### config.mk
export PLATFORM = ihp-sg13g2
export DESIGN_NAME = dmem_lsu
export DESIGN_NICKNAME = d
export VERILOG_FILES = /design/src/rtl/dmem_lsu_pkg.sv /design/src/rtl/dmem_lsu_align.sv /design/src/rtl/dmem_lsu.sv
export SDC_FILE = /design/constraint.sdc
export NUM_CORES = 1
export LEC_CHECK = 0
export ABC_AREA = 1
export BUFFER_PORTS_ARGS = -buffer_cell sg13g2_buf_2
export CAP_MARGIN = 15
export CORE_UTILIZATION = 55
export CTS_BUF_LIST = sg13g2_buf_8
export DETAILED_ROUTE_END_ITERATION = 8
export PLACE_DENSITY_LB_ADDON = 0.25
export SYNTH_ARGS = -nofsm -noshare
export SYNTH_HDL_FRONTEND = slang
export SYNTH_SLANG_ARGS = --single-unit
### constraint.sdc
create_clock -name CLK -period 3.7 [get_ports CLK]
set_clock_uncertainty 0.2 [all_clocks]
set_input_delay 0.37 -clock CLK [delete_from_list [all_inputs] [get_ports CLK]]
set_output_delay 0.37 -clock CLK [all_outputs]
set_load 0.02 [all_outputs]
### src/rtl/dmem_lsu_pkg.sv
// Shared definitions for the data-memory load/store unit: FSM state
// encoding, RV32I funct3 codes, the registered request payload and the
// request-legality helpers.
package dmem_lsu_pkg;

   localparam int unsigned STATE_W = 2;
   localparam int unsigned XLEN    = 32;

   localparam logic [STATE_W-1:0] S_IDLE   = 2'd0;
   localparam logic [STATE_W-1:0] S_ACCESS = 2'd1;
   localparam logic [STATE_W-1:0] S_MERGE  = 2'd2;
   localparam logic [STATE_W-1:0] S_DONE   = 2'd3;

   localparam logic [2:0] F3_B  = 3'b000;
   localparam logic [2:0] F3_H  = 3'b001;
   localparam logic [2:0] F3_W  = 3'b010;
   localparam logic [2:0] F3_BU = 3'b100;
   localparam logic [2:0] F3_HU = 3'b101;

   // Request fields held for the duration of one operation
   typedef struct packed {
      logic            we;
      logic [2:0]      funct3;
      logic [1:0]      lane;
      logic [XLEN-1:0] wdata;
   } lsu_op_t;

   // Natural alignment for the access width encoded in funct3[1:0]
   function automatic logic is_aligned(input logic [2:0] funct3,
                                       input logic [1:0] addr_lo);
      logic ok;
      case (funct3[1:0])
         2'b00:   ok = 1'b1;
         2'b01:   ok = ~addr_lo[0];
         2'b10:   ok = (addr_lo == 2'b00);
         default: ok = 1'b0;
      endcase
      return ok;
   endfunction

   // Loads allow B/H/W/BU/HU; stores only B/H/W
   function automatic logic legal_funct3(input logic       we,
                                         input logic [2:0] funct3);
      logic ok;
      if (we) begin
         ok = (funct3 == F3_B) || (funct3 == F3_H) || (funct3 == F3_W);
      end else begin
         ok = (funct3 == F3_B) || (funct3 == F3_H) || (funct3 == F3_W) ||
              (funct3 == F3_BU) || (funct3 == F3_HU);
      end
      return ok;
   endfunction

endpackage

### src/rtl/dmem_lsu_align.sv
// Combinational lane steering for the load/store unit.
//   word        : word read from memory
//   funct3      : RV32I width/sign code
//   lane        : byte address bits [1:0]
//   wdata       : store data (low byte/halfword used for SB/SH)
//   load_data_c : selected lane, sign- or zero-extended
//   merged_c    : word with the store lane replaced by wdata
module lsu_align
   import dmem_lsu_pkg::*;
(
   input  logic [31:0] word,
   input  logic [2:0]  funct3,
   input  logic [1:0]  lane,
   input  logic [31:0] wdata,
   output logic [31:0] load_data_c,
   output logic [31:0] merged_c
);

   logic [7:0]  byte_sel;
   logic [15:0] half_sel;

   // Lane extraction
   always_comb begin
      byte_sel = word[{lane, 3'b000} +: 8];
      half_sel = lane[1] ? word[31:16] : word[15:0];
   end

   // Load extension
   always_comb begin
      case (funct3)
         F3_B:    load_data_c = {{24{byte_sel[7]}}, byte_sel};
         F3_BU:   load_data_c = {24'h0, byte_sel};
         F3_H:    load_data_c = {{16{half_sel[15]}}, half_sel};
         F3_HU:   load_data_c = {16'h0, half_sel};
         default: load_data_c = word;
      endcase
   end

   // Store merge into the old word
   always_comb begin
      merged_c = word;
      case (funct3)
         F3_B:    merged_c[{lane, 3'b000} +: 8] = wdata[7:0];
         F3_H: begin
            if (lane[1]) merged_c[31:16] = wdata[15:0];
            else         merged_c[15:0]  = wdata[15:0];
         end
         default: merged_c = wdata;
      endcase
   end

endmodule

### src/rtl/dmem_lsu.sv
// Load/store initiator and sole master of the word-wide data memory port.
// Loads are lane-extracted and extended; SB/SH are done as read-modify-write.
//   CLK, RST              : clock, asynchronous active-high reset
//   req_valid/req_ready   : request handshake
//   req_we/funct3/addr/wdata : request payload
//   resp_valid/rdata/err  : one-cycle completion pulse with result
//   mem_a/mem_wd/mem_we   : memory address (byte offset), write data, enable
//   mem_rd                : combinational read data for mem_a
module dmem_lsu
   import dmem_lsu_pkg::*;
#(
   parameter logic [31:0] DMEM_BASE = 32'h0010_0000,
   parameter int unsigned DMEM_SIZE = 32768
) (
   input  logic        CLK,
   input  logic        RST,
   input  logic        req_valid,
   output logic        req_ready,
   input  logic        req_we,
   input  logic [2:0]  req_funct3,
   input  logic [31:0] req_addr,
   input  logic [31:0] req_wdata,
   output logic        resp_valid,
   output logic [31:0] resp_rdata,
   output logic        resp_err,
   output logic [31:0] mem_a,
   output logic [31:0] mem_wd,
   output logic        mem_we,
   input  logic [31:0] mem_rd
);

   localparam logic [31:0] MEM_BYTES = 32'(DMEM_SIZE * 4);

   logic [STATE_W-1:0] state, state_n;
   lsu_op_t            op, op_n;
   logic               req_ready_n, resp_valid_n, resp_err_n, mem_we_n;
   logic [31:0]        resp_rdata_n, mem_a_n, mem_wd_n;

   logic [31:0]        req_off_c;
   logic               req_ok_c;
   logic [31:0]        load_data_c, merged_c;

   // Request decode; addresses below the base wrap and fail the range test
   assign req_off_c = req_addr - DMEM_BASE;
   assign req_ok_c  = legal_funct3(req_we, req_funct3) &&
                      (req_off_c < MEM_BYTES) &&
                      is_aligned(req_funct3, req_addr[1:0]);

   lsu_align u_align (
      .word        (mem_rd),
      .funct3      (op.funct3),
      .lane        (op.lane),
      .wdata       (op.wdata),
      .load_data_c (load_data_c),
      .merged_c    (merged_c)
   );

   // Next state and next registered outputs
   always_comb begin
      state_n      = state;
      op_n         = op;
      req_ready_n  = 1'b0;
      resp_valid_n = 1'b0;
      resp_err_n   = 1'b0;
      resp_rdata_n = 32'h0;
      mem_a_n      = mem_a;
      mem_wd_n     = mem_wd;
      mem_we_n     = 1'b0;

      case (state)
         S_IDLE: begin
            req_ready_n = 1'b1;
            if (req_valid && req_ready) begin
               req_ready_n = 1'b0;
               op_n.we     = req_we;
               op_n.funct3 = req_funct3;
               op_n.lane   = req_addr[1:0];
               op_n.wdata  = req_wdata;
               if (!req_ok_c) begin
                  state_n      = S_DONE;
                  resp_valid_n = 1'b1;
                  resp_err_n   = 1'b1;
               end else begin
                  state_n = S_ACCESS;
                  mem_a_n = req_off_c & ~32'h3;
                  // Full-word store writes during ACCESS directly
                  if (req_we && (req_funct3 == F3_W)) begin
                     mem_we_n = 1'b1;
                     mem_wd_n = req_wdata;
                  end
               end
            end
         end

         S_ACCESS: begin
            if (!op.we) begin
               state_n      = S_DONE;
               resp_valid_n = 1'b1;
               resp_rdata_n = load_data_c;
            end else if (op.funct3 == F3_W) begin
               state_n      = S_DONE;
               resp_valid_n = 1'b1;
            end else begin
               // mem_wd doubles as the merge buffer for the write in MERGE
               state_n  = S_MERGE;
               mem_we_n = 1'b1;
               mem_wd_n = merged_c;
            end
         end

         S_MERGE: begin
            state_n      = S_DONE;
            resp_valid_n = 1'b1;
         end

         S_DONE: begin
            state_n     = S_IDLE;
            req_ready_n = 1'b1;
         end

         default: begin
            state_n     = S_IDLE;
            req_ready_n = 1'b1;
         end
      endcase
   end

   // State and output registers
   always_ff @(posedge CLK or posedge RST) begin
      if (RST) begin
         state      <= S_IDLE;
         op         <= '0;
         req_ready  <= 1'b1;
         resp_valid <= 1'b0;
         resp_err   <= 1'b0;
         resp_rdata <= 32'h0;
         mem_a      <= 32'h0;
         mem_wd     <= 32'h0;
         mem_we     <= 1'b0;
      end else begin
         state      <= state_n;
         op         <= op_n;
         req_ready  <= req_ready_n;
         resp_valid <= resp_valid_n;
         resp_err   <= resp_err_n;
         resp_rdata <= resp_rdata_n;
         mem_a      <= mem_a_n;
         mem_wd     <= mem_wd_n;
         mem_we     <= mem_we_n;
      end
   end

endmodule
# Word-level counts from Yosys, hierarchy flattened

Index checks and enable logic that the tools add are counted.
W data, S select, Z words.

Reductions and logical operators: 17
Muxes and demuxes: 35
Add/sub/neg operators: 2
Equal/unequal tests: 18
Shift operators: 3
Bitwise operators: 1
$lt $le $gt $ge: 1

Operators by type and width:

| operator                 | number |
|---|---|
| $mux W32                 | 7 |
| $pmux W32 S2             | 2 |
| $pmux W32 S4             | 1 |
| $mux W16                 | 3 |
| $bwmux W32               | 1 |
| $lt A32 B18 Y1 const B   | 1 |
| $shift A8 B7 Y32 const A | 1 |
| $shiftx A32 B6 Y8        | 1 |
| $shiftx A8 B7 Y32        | 1 |
| $sub A32 B21 Y32 const B | 1 |
| $mux W1                  | 14 |
| $eq A3 B3 Y1 const B     | 4 |
| $ne A2 B2 Y1 const B     | 5 |
| $pmux W2 S4              | 1 |
| $neg A5 Y7               | 1 |
| $eq A2 B2 Y1 const B     | 3 |
| $eq A3 B1 Y1 const B     | 2 |
| $eq A3 B2 Y1 const B     | 2 |
| $logic_not A2 Y1         | 3 |
| $logic_not A3 Y1         | 2 |
| $pmux W1 S3              | 2 |
| $reduce_and A6 Y1        | 1 |
| $eq A2 B1 Y1 const B     | 2 |
| $logic_and A1 B1 Y1      | 4 |
| other kinds (7)          | 12 |

Logic and storage cells: 89
Input bits: 103
Flip-flop bits (word level): 138
Output and inout port bits: 100

# Longest topological paths before layout

Gate-level depths: netlist (run 1).

Depth in word-level cells: 11
Mapped depth: 11
Depth with buffers taken out: 10

# Modules after synthesis

A second synthesis (run 1) with hierarchy kept.

Cell total of the unflattened synthesis: 806
Area, all modules: 13344.5 µm²

Modules (own cells, without submodules):

| module    | area an instance (µm²) | instances | sequential area each (µm²) | cells an instance |
|---|---|---|---|---|
| dmem_lsu  | 10719.5                | 1         | 6760.5                     | 499 |
| lsu_align | 2625.0                 | 1         | 0.0                        | 307 |

# Worst setup path after synthesis (run 1)

OpenSTA, ideal clock, no wires.

Path type: input-to-reg
From: input req_addr[21]
To: register mem_a[12]
Data arrival time: 1091 ps
Setup slack: 2289 ps
Stages on the path: 9
Cells stage by stage: nor2_2 -> nand2_1 -> nor2_2 -> xnor2_1 -> nand3_1 -> buf_2 -> buf_4 -> nand2_1 -> nand2_1

Longest elaborated chain between the ends: 5

RTL lines:

| what                        | RTL line        | source |
|---|---|---|
| from (decl)                 | dmem_lsu.sv:21  | `input logic [31:0] req_addr,` |
| $sub A32 B21 Y32            | dmem_lsu.sv:44  | `assign req_off_c = req_addr - DMEM_BASE;` |
| $lt A32 B18 Y1              | dmem_lsu.sv:46  | `(req_off_c < MEM_BYTES) &&` |
| $logic_and A1 B1 Y1         | dmem_lsu.sv:45  | `assign req_ok_c = legal_funct3(req_we, req_funct3) &&` |
| $logic_and A1 B1 Y1         | dmem_lsu.sv:46  |  |
| $reduce_and A3 Y1 (no line) | --              |  |
| to (signal assigned)        | dmem_lsu.sv:147 | `mem_a <= mem_a_n;` |
| to (decl)                   | dmem_lsu.sv:26  | `output logic [31:0] mem_a,` |

Every way passes these cells.
A chain may end at the register's enable or synchronous reset.

# Worst setup path in the final report (run 1)

From: register state[1]
To: register op[23] in the netlist's numbering

Longest elaborated chain between the ends: 2

RTL lines:

| what                        | RTL line        | source |
|---|---|---|
| from (decl)                 | dmem_lsu.sv:34  | `logic [STATE_W-1:0] state, state_n;` |
| from (signal assigned)      | dmem_lsu.sv:141 | `state <= state_n;` |
| $logic_not A2 Y1            | dmem_lsu.sv:70  | `case (state)` |
| $reduce_and A2 Y1 (no line) | --              |  |
| to (signal assigned)        | dmem_lsu.sv:142 | `op <= op_n;` |
| to (decl)                   | dmem_lsu.sv:35  | `lsu_op_t op, op_n;` |

Every way passes these cells.

==> impl_metrics.py, run 1 <==
metrics = {
    "clock_network": {
        "cts.reportedPaths.clkPinSlew_ns": 0.03,
        "number_of_instances_resized_during_post_cts_repair": 0,
        "ctsLongestPathBuffers": 3,
        "cts_root_buf": "buf_8",
        "clock_tree.htree_level_count": 5,
        "cts_setup_buffers": 0,
        "clock_tree_from_tritoncts": "built",
        "cts-buffers-inserted": 49,
        "holdBufCountCts": 0,
        "clock_latency_ns": 0.30,
        "tritoncts_num_sinks": 138,
    },
    "setup_path": {
        "crit_path_max_incr_delay_ns": 0.26,
        "cp_num_buf_inv": 4,
        "critical_path.most_common_cell": "buf_1",
        "cp.required_ns": 3.68,
        "criticalPathCategory": "register to register",
        "path_cells": "nor2_1 -> inv_1 -> nor2_1 -> buf_1 -> buf_1 -> buf_1 -> mux2_1",
        "sort_of_element_at_the_end_of_the_critical_path": "register",
        "worst_setup_path_start_kind": "register",
        "timing.critical_path.arrival_ns": 1.97,
        "crit_path_top_delay_cell": "nor2_1",
        "crit_family": "buffers and inverters",
        "path_max_fanout": 8,
    },
    "run_status": {
        "status": "finished, violations left",
        "failed_checks": "fanout limit",
    },
    "sta": {
        "fanout_violations": 1,
        "final.period_utilization_pct": 53.6,
        "max_slew.worst_pin.slew_ns": 0.346,
        "normalized_max_slew_margin_pct": 86.2,
        "hold_slack_ns": 0.0385,
        "grt_setup_unrepaired": "false",
        "final_hold_viol_count": 0,
        "finalSetupViolCount": 0,
        "maxSlewViolCount": 0,
        "timing.final.ws_setup_ns": 1.72,
        "post-route-min-period_ns": 1.98,
        "maxClockFrequency_ghz": 0.504,
        "finalSetupTns_ns": 0,
    },
    "die": {
        "placement_rows": 40,
        "core_area_um2": 23500,
        "floorplan.die_area_um2": 36400,
        "die_y_um": 191,
        "tap_cell_count": 0,
        "start_util_pct": 56.9,
        "die_width_um": 191,
        "io_pins": 203,
    },
    "grt": {
        "grt_start_max_net_pins": 17,
        "grt.overflow.total": 0,
        "via_count_of_the_first_global_routing_pass": 7232,
        "number_of_antenna_violations_at_the_first_check_in_global_routing": 0,
        "global_route_wire_length_before_repair_um": 49100,
        "grt_usage_pct": 11.8,
    },
    "placed_design": {
        "placed_area_um2": 15300,
        "place_hpwl_um": 25800,
        "port_buffers": 200,
        "dpl.cell_count": 1152,
        "preCtsSetupSlack_ns": 1.52,
        "weighted_congestion_at_the_end_of_routability_driven_global_placement": 0.581,
    },
    "layout": {
        "final_core_utilization_pct": 70.2,
        "area_growth_syn_to_layout_pct": 23.4,
        "fin_cells": 1211,
        "most-common-layout-cells": "nand2_1 (287), buf_2 (200), dfrbpq_1 (138)",
        "num-nets-final": 1306,
        "antenna_cells": 0,
        "final_design_area_no_fill_um2": 16500,
        "layout-drive-gt1-share_pct": 22.0,
        "layout_commonest_cell": "nand2_1",
    },
    "power_and_ir_drop": {
        "portion_of_total_power_attributed_to_combinational_logic_pct": 30.7,
        "max-vdd-ir-drop_mv": 7.49,
        "p_switching_mw": 1.93,
        "cellPowerDensity_nw_per_um2": 380,
        "power.leakage_nw": 536,
        "netSwitchingFraction_pct": 30.9,
        "power_frac_clock_pct": 23.4,
        "p_total_mw": 6.26,
        "seqPwrFrac_pct": 45.9,
        "internal_power_mw": 4.33,
    },
    "logic_synthesis": {
        "synthDistinctLibCells": 27,
        "synth_warnings": 1,
        "seq_area_frac_synth_pct": 50.6,
        "ffs_latches_synth": 138,
        "post_synth.cell_area_avg_um2": 14.6,
        "synth.top_cells.by_area": "dfrbpq_1 (51%), nand2_1 (16%), a21oi_1 (5.5%)",
        "syn-cell-area_um2": 13400,
        "cells_after_synthesis": 916,
        "synth_top_area_share_pct": 50.6,
        "synth_top_area_cell": "dfrbpq_1",
    },
    "routing": {
        "drt_iter0_drc": 501,
        "routed_wirelength_um": 32400,
        "first_pass_iters": 8,
        "wl_per_cell_um": 26.8,
        "vias": 7146,
        "viasPerCell": 5.90,
        "drc_markers": 0,
        "antenna_left": 0,
        "metal2Wirelength_um": 15700,
        "metal4RoutedLength_um": 1730,
        "routed-wl-metal3_um": 15000,
    },
    "min_path": {
        "worstHoldPathType": "input port to register",
    },
    "flow_run": {
        "maxCapViolCount": 0,
    },
}
## path summary, 6_finish.rpt
kind | slack, ns | from | cells past startpoint | endpoint
setup / recovery | 1.72 | state[1] | 7 | op[23]
hold / removal | 0.04 | req_wdata[8] | 3 | op[8]
setup reg to reg | 1.72 | state[1] | 7 | op[23]
hold reg to reg | 0.07 | mem_a[26] | 1 | mem_a[26]
max in group asynchronous | 2.28 | RST | 6 | resp_rdata[28]
min in group asynchronous | 0.20 | RST | 2 | mem_a[22]
## cells in the mapped netlist
master and instances:
a21oi_1 81, a21oi_2 1, a221oi_1 6, a22oi_1 19, and2_1 16, buf_1 28, buf_2 19, buf_4 8
buf_8 4, dfrbpq_1 138, inv_1 45, inv_2 3, inv_4 1, mux2_1 21, nand2_1 287, nand2_2 4
nand2b_1 5, nand3_1 43, nand4_1 17, nor2_1 79, nor2_2 6, nor2b_1 21, nor3_1 5, nor3_2 2
o21ai_1 55, tielo 1, xnor2_1 1
## sequential cells by signal (all words and copies together), names as in the netlist
register / flops
resp_valid: 1
req_ready: 1
mem_a: 30
op: 38
resp_err: 1
state: 2
resp_rdata: 32
mem_we: 1
mem_wd: 32
## power by group through the flow
| stage | Sequential [mW] | Clock, mW | Combinational, mW |
|---|---|---|---|
| 3_5_place_dp | 2.88 | 0 | 1.88 |
| 2_1_floorplan | 2.95 | 0 | 1.22 |
| 6_report | 2.87 | 1.47 | 1.92 |
| 5_1_grt | 2.91 | 1.55 | 2.13 |
| 3_3_place_gp | 2.88 | 0 | 1.86 |
| 4_1_cts | 2.87 | 1.47 | 1.90 |
## metal layers
layer / up-vias / part of all wire, % / track usage (%)
Metal5: - / 0.089 / 0
Metal4: 5 / 5.3 / 0.611
Metal3: 245 / 46 / 19.5
Metal2: 3210 / 48 / 28.1
Metal1: 3686 / - / -
## cell families after synthesis
logic type	Yosys count	synth area share [%]
compound gates	162	11.5
xor+xnor	1	0.109
buf+inv	108	6.46
flops	138	50.6
mux	21	2.85
other cells	1	0.0543
simple gates	485	28.4
## worst reg2reg max path: stages (launching register included)
cell	delay (ns)
dfrbpq_1	0.21
nor2_1	0.15
inv_1	0.09
nor2_1	0.26
buf_1	0.25
buf_1	0.24
buf_1	0.26
mux2_1	0.21
## final cells by class
cell class	count	area, µm²
fill	1184	7020
sequential	138	6760
multi-input combinational	669	5740
timing repair buffer	294	2500
clock buffer	49	1160
inverter	49	278
clock inverter	10	54.4
tie	2	14.5
Power figures use the tool's default switching activity.
==> inputs of run 2 (changes only) <==
--- a/config.mk
+++ b/config.mk
@@ -5,10 +5,10 @@
 export SDC_FILE = /design/constraint.sdc
 export NUM_CORES = 1
 export LEC_CHECK = 0
-export ABC_AREA = 1
+export ABC_AREA = 0
 export BUFFER_PORTS_ARGS = -buffer_cell sg13g2_buf_2
 export CAP_MARGIN = 15
-export CORE_UTILIZATION = 55
+export CORE_UTILIZATION = 54
 export CTS_BUF_LIST = sg13g2_buf_8
 export DETAILED_ROUTE_END_ITERATION = 8
 export PLACE_DENSITY_LB_ADDON = 0.25
==> constraint.sdc (replaced) <==
create_clock -name CLK -period 1.92 [get_ports CLK]
set_clock_uncertainty 0.2 [all_clocks]
set_input_delay 0.192 -clock CLK [delete_from_list [all_inputs] [get_ports CLK]]
set_output_delay 0.192 -clock CLK [all_outputs]
set_load 0.02 [all_outputs]
==> run 2 against run 1 <==
The flow still finishes with violations (fanout limit). Worst hold slack improved by 0.010 ns. Combinational power increased by 76%. Synthesized cell count is 34% lower. Die area decreased by 7.2%. Clock power is 93% higher. Non-clock buffer count grew 63. Sequential share of layout area increased by 0.24 points. Synthesized area is 10% lower. Critical path type is now input port to register. Critical endpoint is now mem_wd[29]. Largest cell class unchanged.
==> impl_metrics.py, run 2 <==
metrics = {
    "die": {
        "core_area_um2": 21900,
        "start_util_pct": 54.7,
        "die_y_um": 184,
        "floorplan.die_area_um2": 33800,
        "tap_cell_count": 0,
        "placement_rows": 39,
        "die_width_um": 184,
        "io_pins": 203,
    },
    "logic_synthesis": {
        "synth_top_cells_by_count": "dfrbpq_1 (138), mux2_1 (88), a22oi_1 (52)",
        "synth.area.mux_share_pct": 13.7,
        "synth_comb_area_leader": "multiplexers",
        "seq_area_frac_synth_pct": 56.5,
        "cells_after_synthesis": 602,
        "synth_xor_area_share_pct": 0.121,
        "synth_top_area_cell": "dfrbpq_1",
        "synth-simple-area-share_pct": 10.4,
        "synthDistinctLibCells": 32,
        "post_synth.cell_area_avg_um2": 19.9,
        "synth-compound-area-share_pct": 13.0,
        "synth_top_area_share_pct": 56.5,
        "synth.top_cells.by_area": "dfrbpq_1 (56%), mux2_1 (13%), a22oi_1 (4.7%)",
        "synth_warnings": 1,
        "syn-cell-area_um2": 12000,
        "yosysMostFrequentCell": "dfrbpq_1",
        "synth_flop_cell": "dfrbpq_1",
        "ffs_latches_synth": 138,
    },
    "power_and_ir_drop": {
        "power.leakage_nw": 494,
        "max-vdd-ir-drop_mv": 18.8,
        "p_total_mw": 11.8,
        "cellPowerDensity_nw_per_um2": 721,
    },
    "grt": {
        "gr-max-usage-layer": "Metal2",
        "via_count_of_the_first_global_routing_pass": 6390,
        "grt_use_metal3_pct": 18.8,
        "number_of_antenna_violations_at_the_first_check_in_global_routing": 0,
        "grt_start_max_net_pins": 17,
        "grt_usage_pct": 12.3,
        "use_metal4_pct": 0.320,
        "global_route.usage.metal2_pct": 31.5,
        "grt.overflow.total": 0,
        "global_route_wire_length_before_repair_um": 46600,
    },
    "layout": {
        "largest_register_ff_count": 38,
        "num-nets-final": 1069,
        "biggestRegsByFlops": "op (38), mem_wd (32), resp_rdata (32)",
        "layout-drive-gt1-share_pct": 27.3,
        "most-common-layout-cells": "buf_2 (204), dfrbpq_1 (138), mux2_1 (88)",
        "area_growth_syn_to_layout_pct": 37.0,
        "antenna_cells": 0,
        "top_register": "op",
        "layout_commonest_cell": "buf_2",
    },
    "routing": {
        "routed_wirelength_um": 31400,
        "vias": 6216,
        "drt_iter0_drc": 351,
        "viasPerCell": 6.38,
        "drc_markers": 0,
        "antenna_left": 0,
        "first_pass_iters": 4,
        "wl_per_cell_um": 32.3,
    },
    "setup_path": {
        "timing.critical_path.arrival_ns": 1.69,
        "sort_of_element_at_the_end_of_the_critical_path": "register",
        "path_cells": "dlygate4sd3_1 -> buf_2 -> a221oi_1 -> nor2_1 -> nor4_2 -> a22oi_1 -> buf_4 -> buf_1 -> mux2_1",
        "criticalPathCategory": "input port to register",
        "cp.required_ns": 1.90,
        "worst_setup_path_start_kind": "input port",
        "crit_path_max_incr_delay_ns": 0.37,
        "path_max_fanout": 8,
        "crit_path_top_delay_cell": "dlygate4sd3_1",
    },
    "run_status": {
        "failed_checks": "fanout limit",
        "status": "finished, violations left",
    },
    "sta": {
        "normalized_max_slew_margin_pct": 85.1,
        "final.period_utilization_pct": 89.1,
        "grt_setup_unrepaired": "false",
        "finalSetupViolCount": 0,
        "finalSetupTns_ns": 0,
        "timing.final.ws_setup_ns": 0.209,
        "post-route-min-period_ns": 1.71,
        "maxClockFrequency_ghz": 0.585,
        "max_slew.worst_pin.slew_ns": 0.373,
        "final_hold_viol_count": 0,
        "fanout_violations": 1,
        "maxSlewViolCount": 0,
    },
    "placed_design": {
        "place_hpwl_um": 23400,
        "port_buffers": 200,
        "preCtsSetupSlack_ns": 0.242,
        "weighted_congestion_at_the_end_of_routability_driven_global_placement": 0.560,
    },
    "clock_network": {
        "cts-buffers-inserted": 49,
        "clock_latency_ns": 0.30,
        "tritoncts_num_sinks": 138,
        "cts.reportedPaths.clkPinSlew_ns": 0.02,
        "cts_root_buf": "buf_8",
        "clock_tree_from_tritoncts": "built",
        "number_of_instances_resized_during_post_cts_repair": 0,
        "clock_tree.htree_level_count": 5,
        "ctsLongestPathBuffers": 3,
    },
    "min_path": {
        "worstHoldPathType": "input port to register",
    },
    "flow_run": {
        "maxCapViolCount": 0,
    },
}
-- run 2: critical path, delay by kind of cell --
kind                   cells  cell delay (ns)
buffers and inverters      4             0.78
multiplexers               1             0.18
AO/OA/AOI/OAI              2             0.24
AND/OR/NAND/NOR            2             0.31
-- run 2: through the flow --
stage	area, µm²	cells	util [%]	hold WS (ns)
floorplan	12000	603	-	0.0631
global placement	13800	829	63.0	0.0657
detailed placement	13800	829	63.0	0.0667
CTS	16400	973	74.9	0.00201
global route	16400	974	75.0	0.0383
finish	16400	974	75.0	0.0487
-- run 2: area by class of cell --
| class | instances | area [µm²] |
|---|---|---|
| inverter | 35 | 194 |
| fill | 877 | 5460 |
| multi-input combinational | 383 | 4460 |
| sequential | 138 | 6760 |
| clock inverter | 10 | 54.4 |
| tie | 2 | 14.5 |
| clock buffer | 49 | 1160 |
| timing repair buffer | 357 | 3760 |
-- run 2: cell families (layout without fill, tap and decap cells) --
family,Yosys count,after routing
compound gates,153,153
simple gates,140,140
flops,138,138
mux,89,89
buf+inv,80,451
other cells,1,2
xor+xnor,1,1
-- run 2: per-layer routing --
layer   up-vias  wire length, µm
Metal1     2976                -
Metal4        8             1570
Metal2     2962            16400
Metal5        -               51
Metal3      270            13500
-- run 2: power breakdown --
part | total (mW) | internal (mW) | switching [mW]
Sequential | 5.61 | 5.19 | 0.416
Clock | 2.83 | 1.88 | 0.954
Combinational | 3.38 | 1.49 | 1.89
Total | 11.8 | 8.56 | 3.26
-- run 2: repair_timing --
action,CTS,global route
endpoints found under the hold margin,101,1
setup buffers,0,0
hold buffers,85,1
-- run 2: final timing paths --
path	startpoint	slack, ns	endpoint	depth (start not counted)
setup / recovery	req_addr[0]	0.21	mem_wd[29]	9
hold / removal	req_addr[31]	0.05	mem_a[13]	5
setup reg to reg	op[34]	0.24	resp_rdata[3]	8
hold reg to reg	mem_a[24]	0.07	mem_a[24]	1
max in group asynchronous	RST	1.02	mem_wd[22]	4
min in group asynchronous	RST	0.08	resp_rdata[21]	3
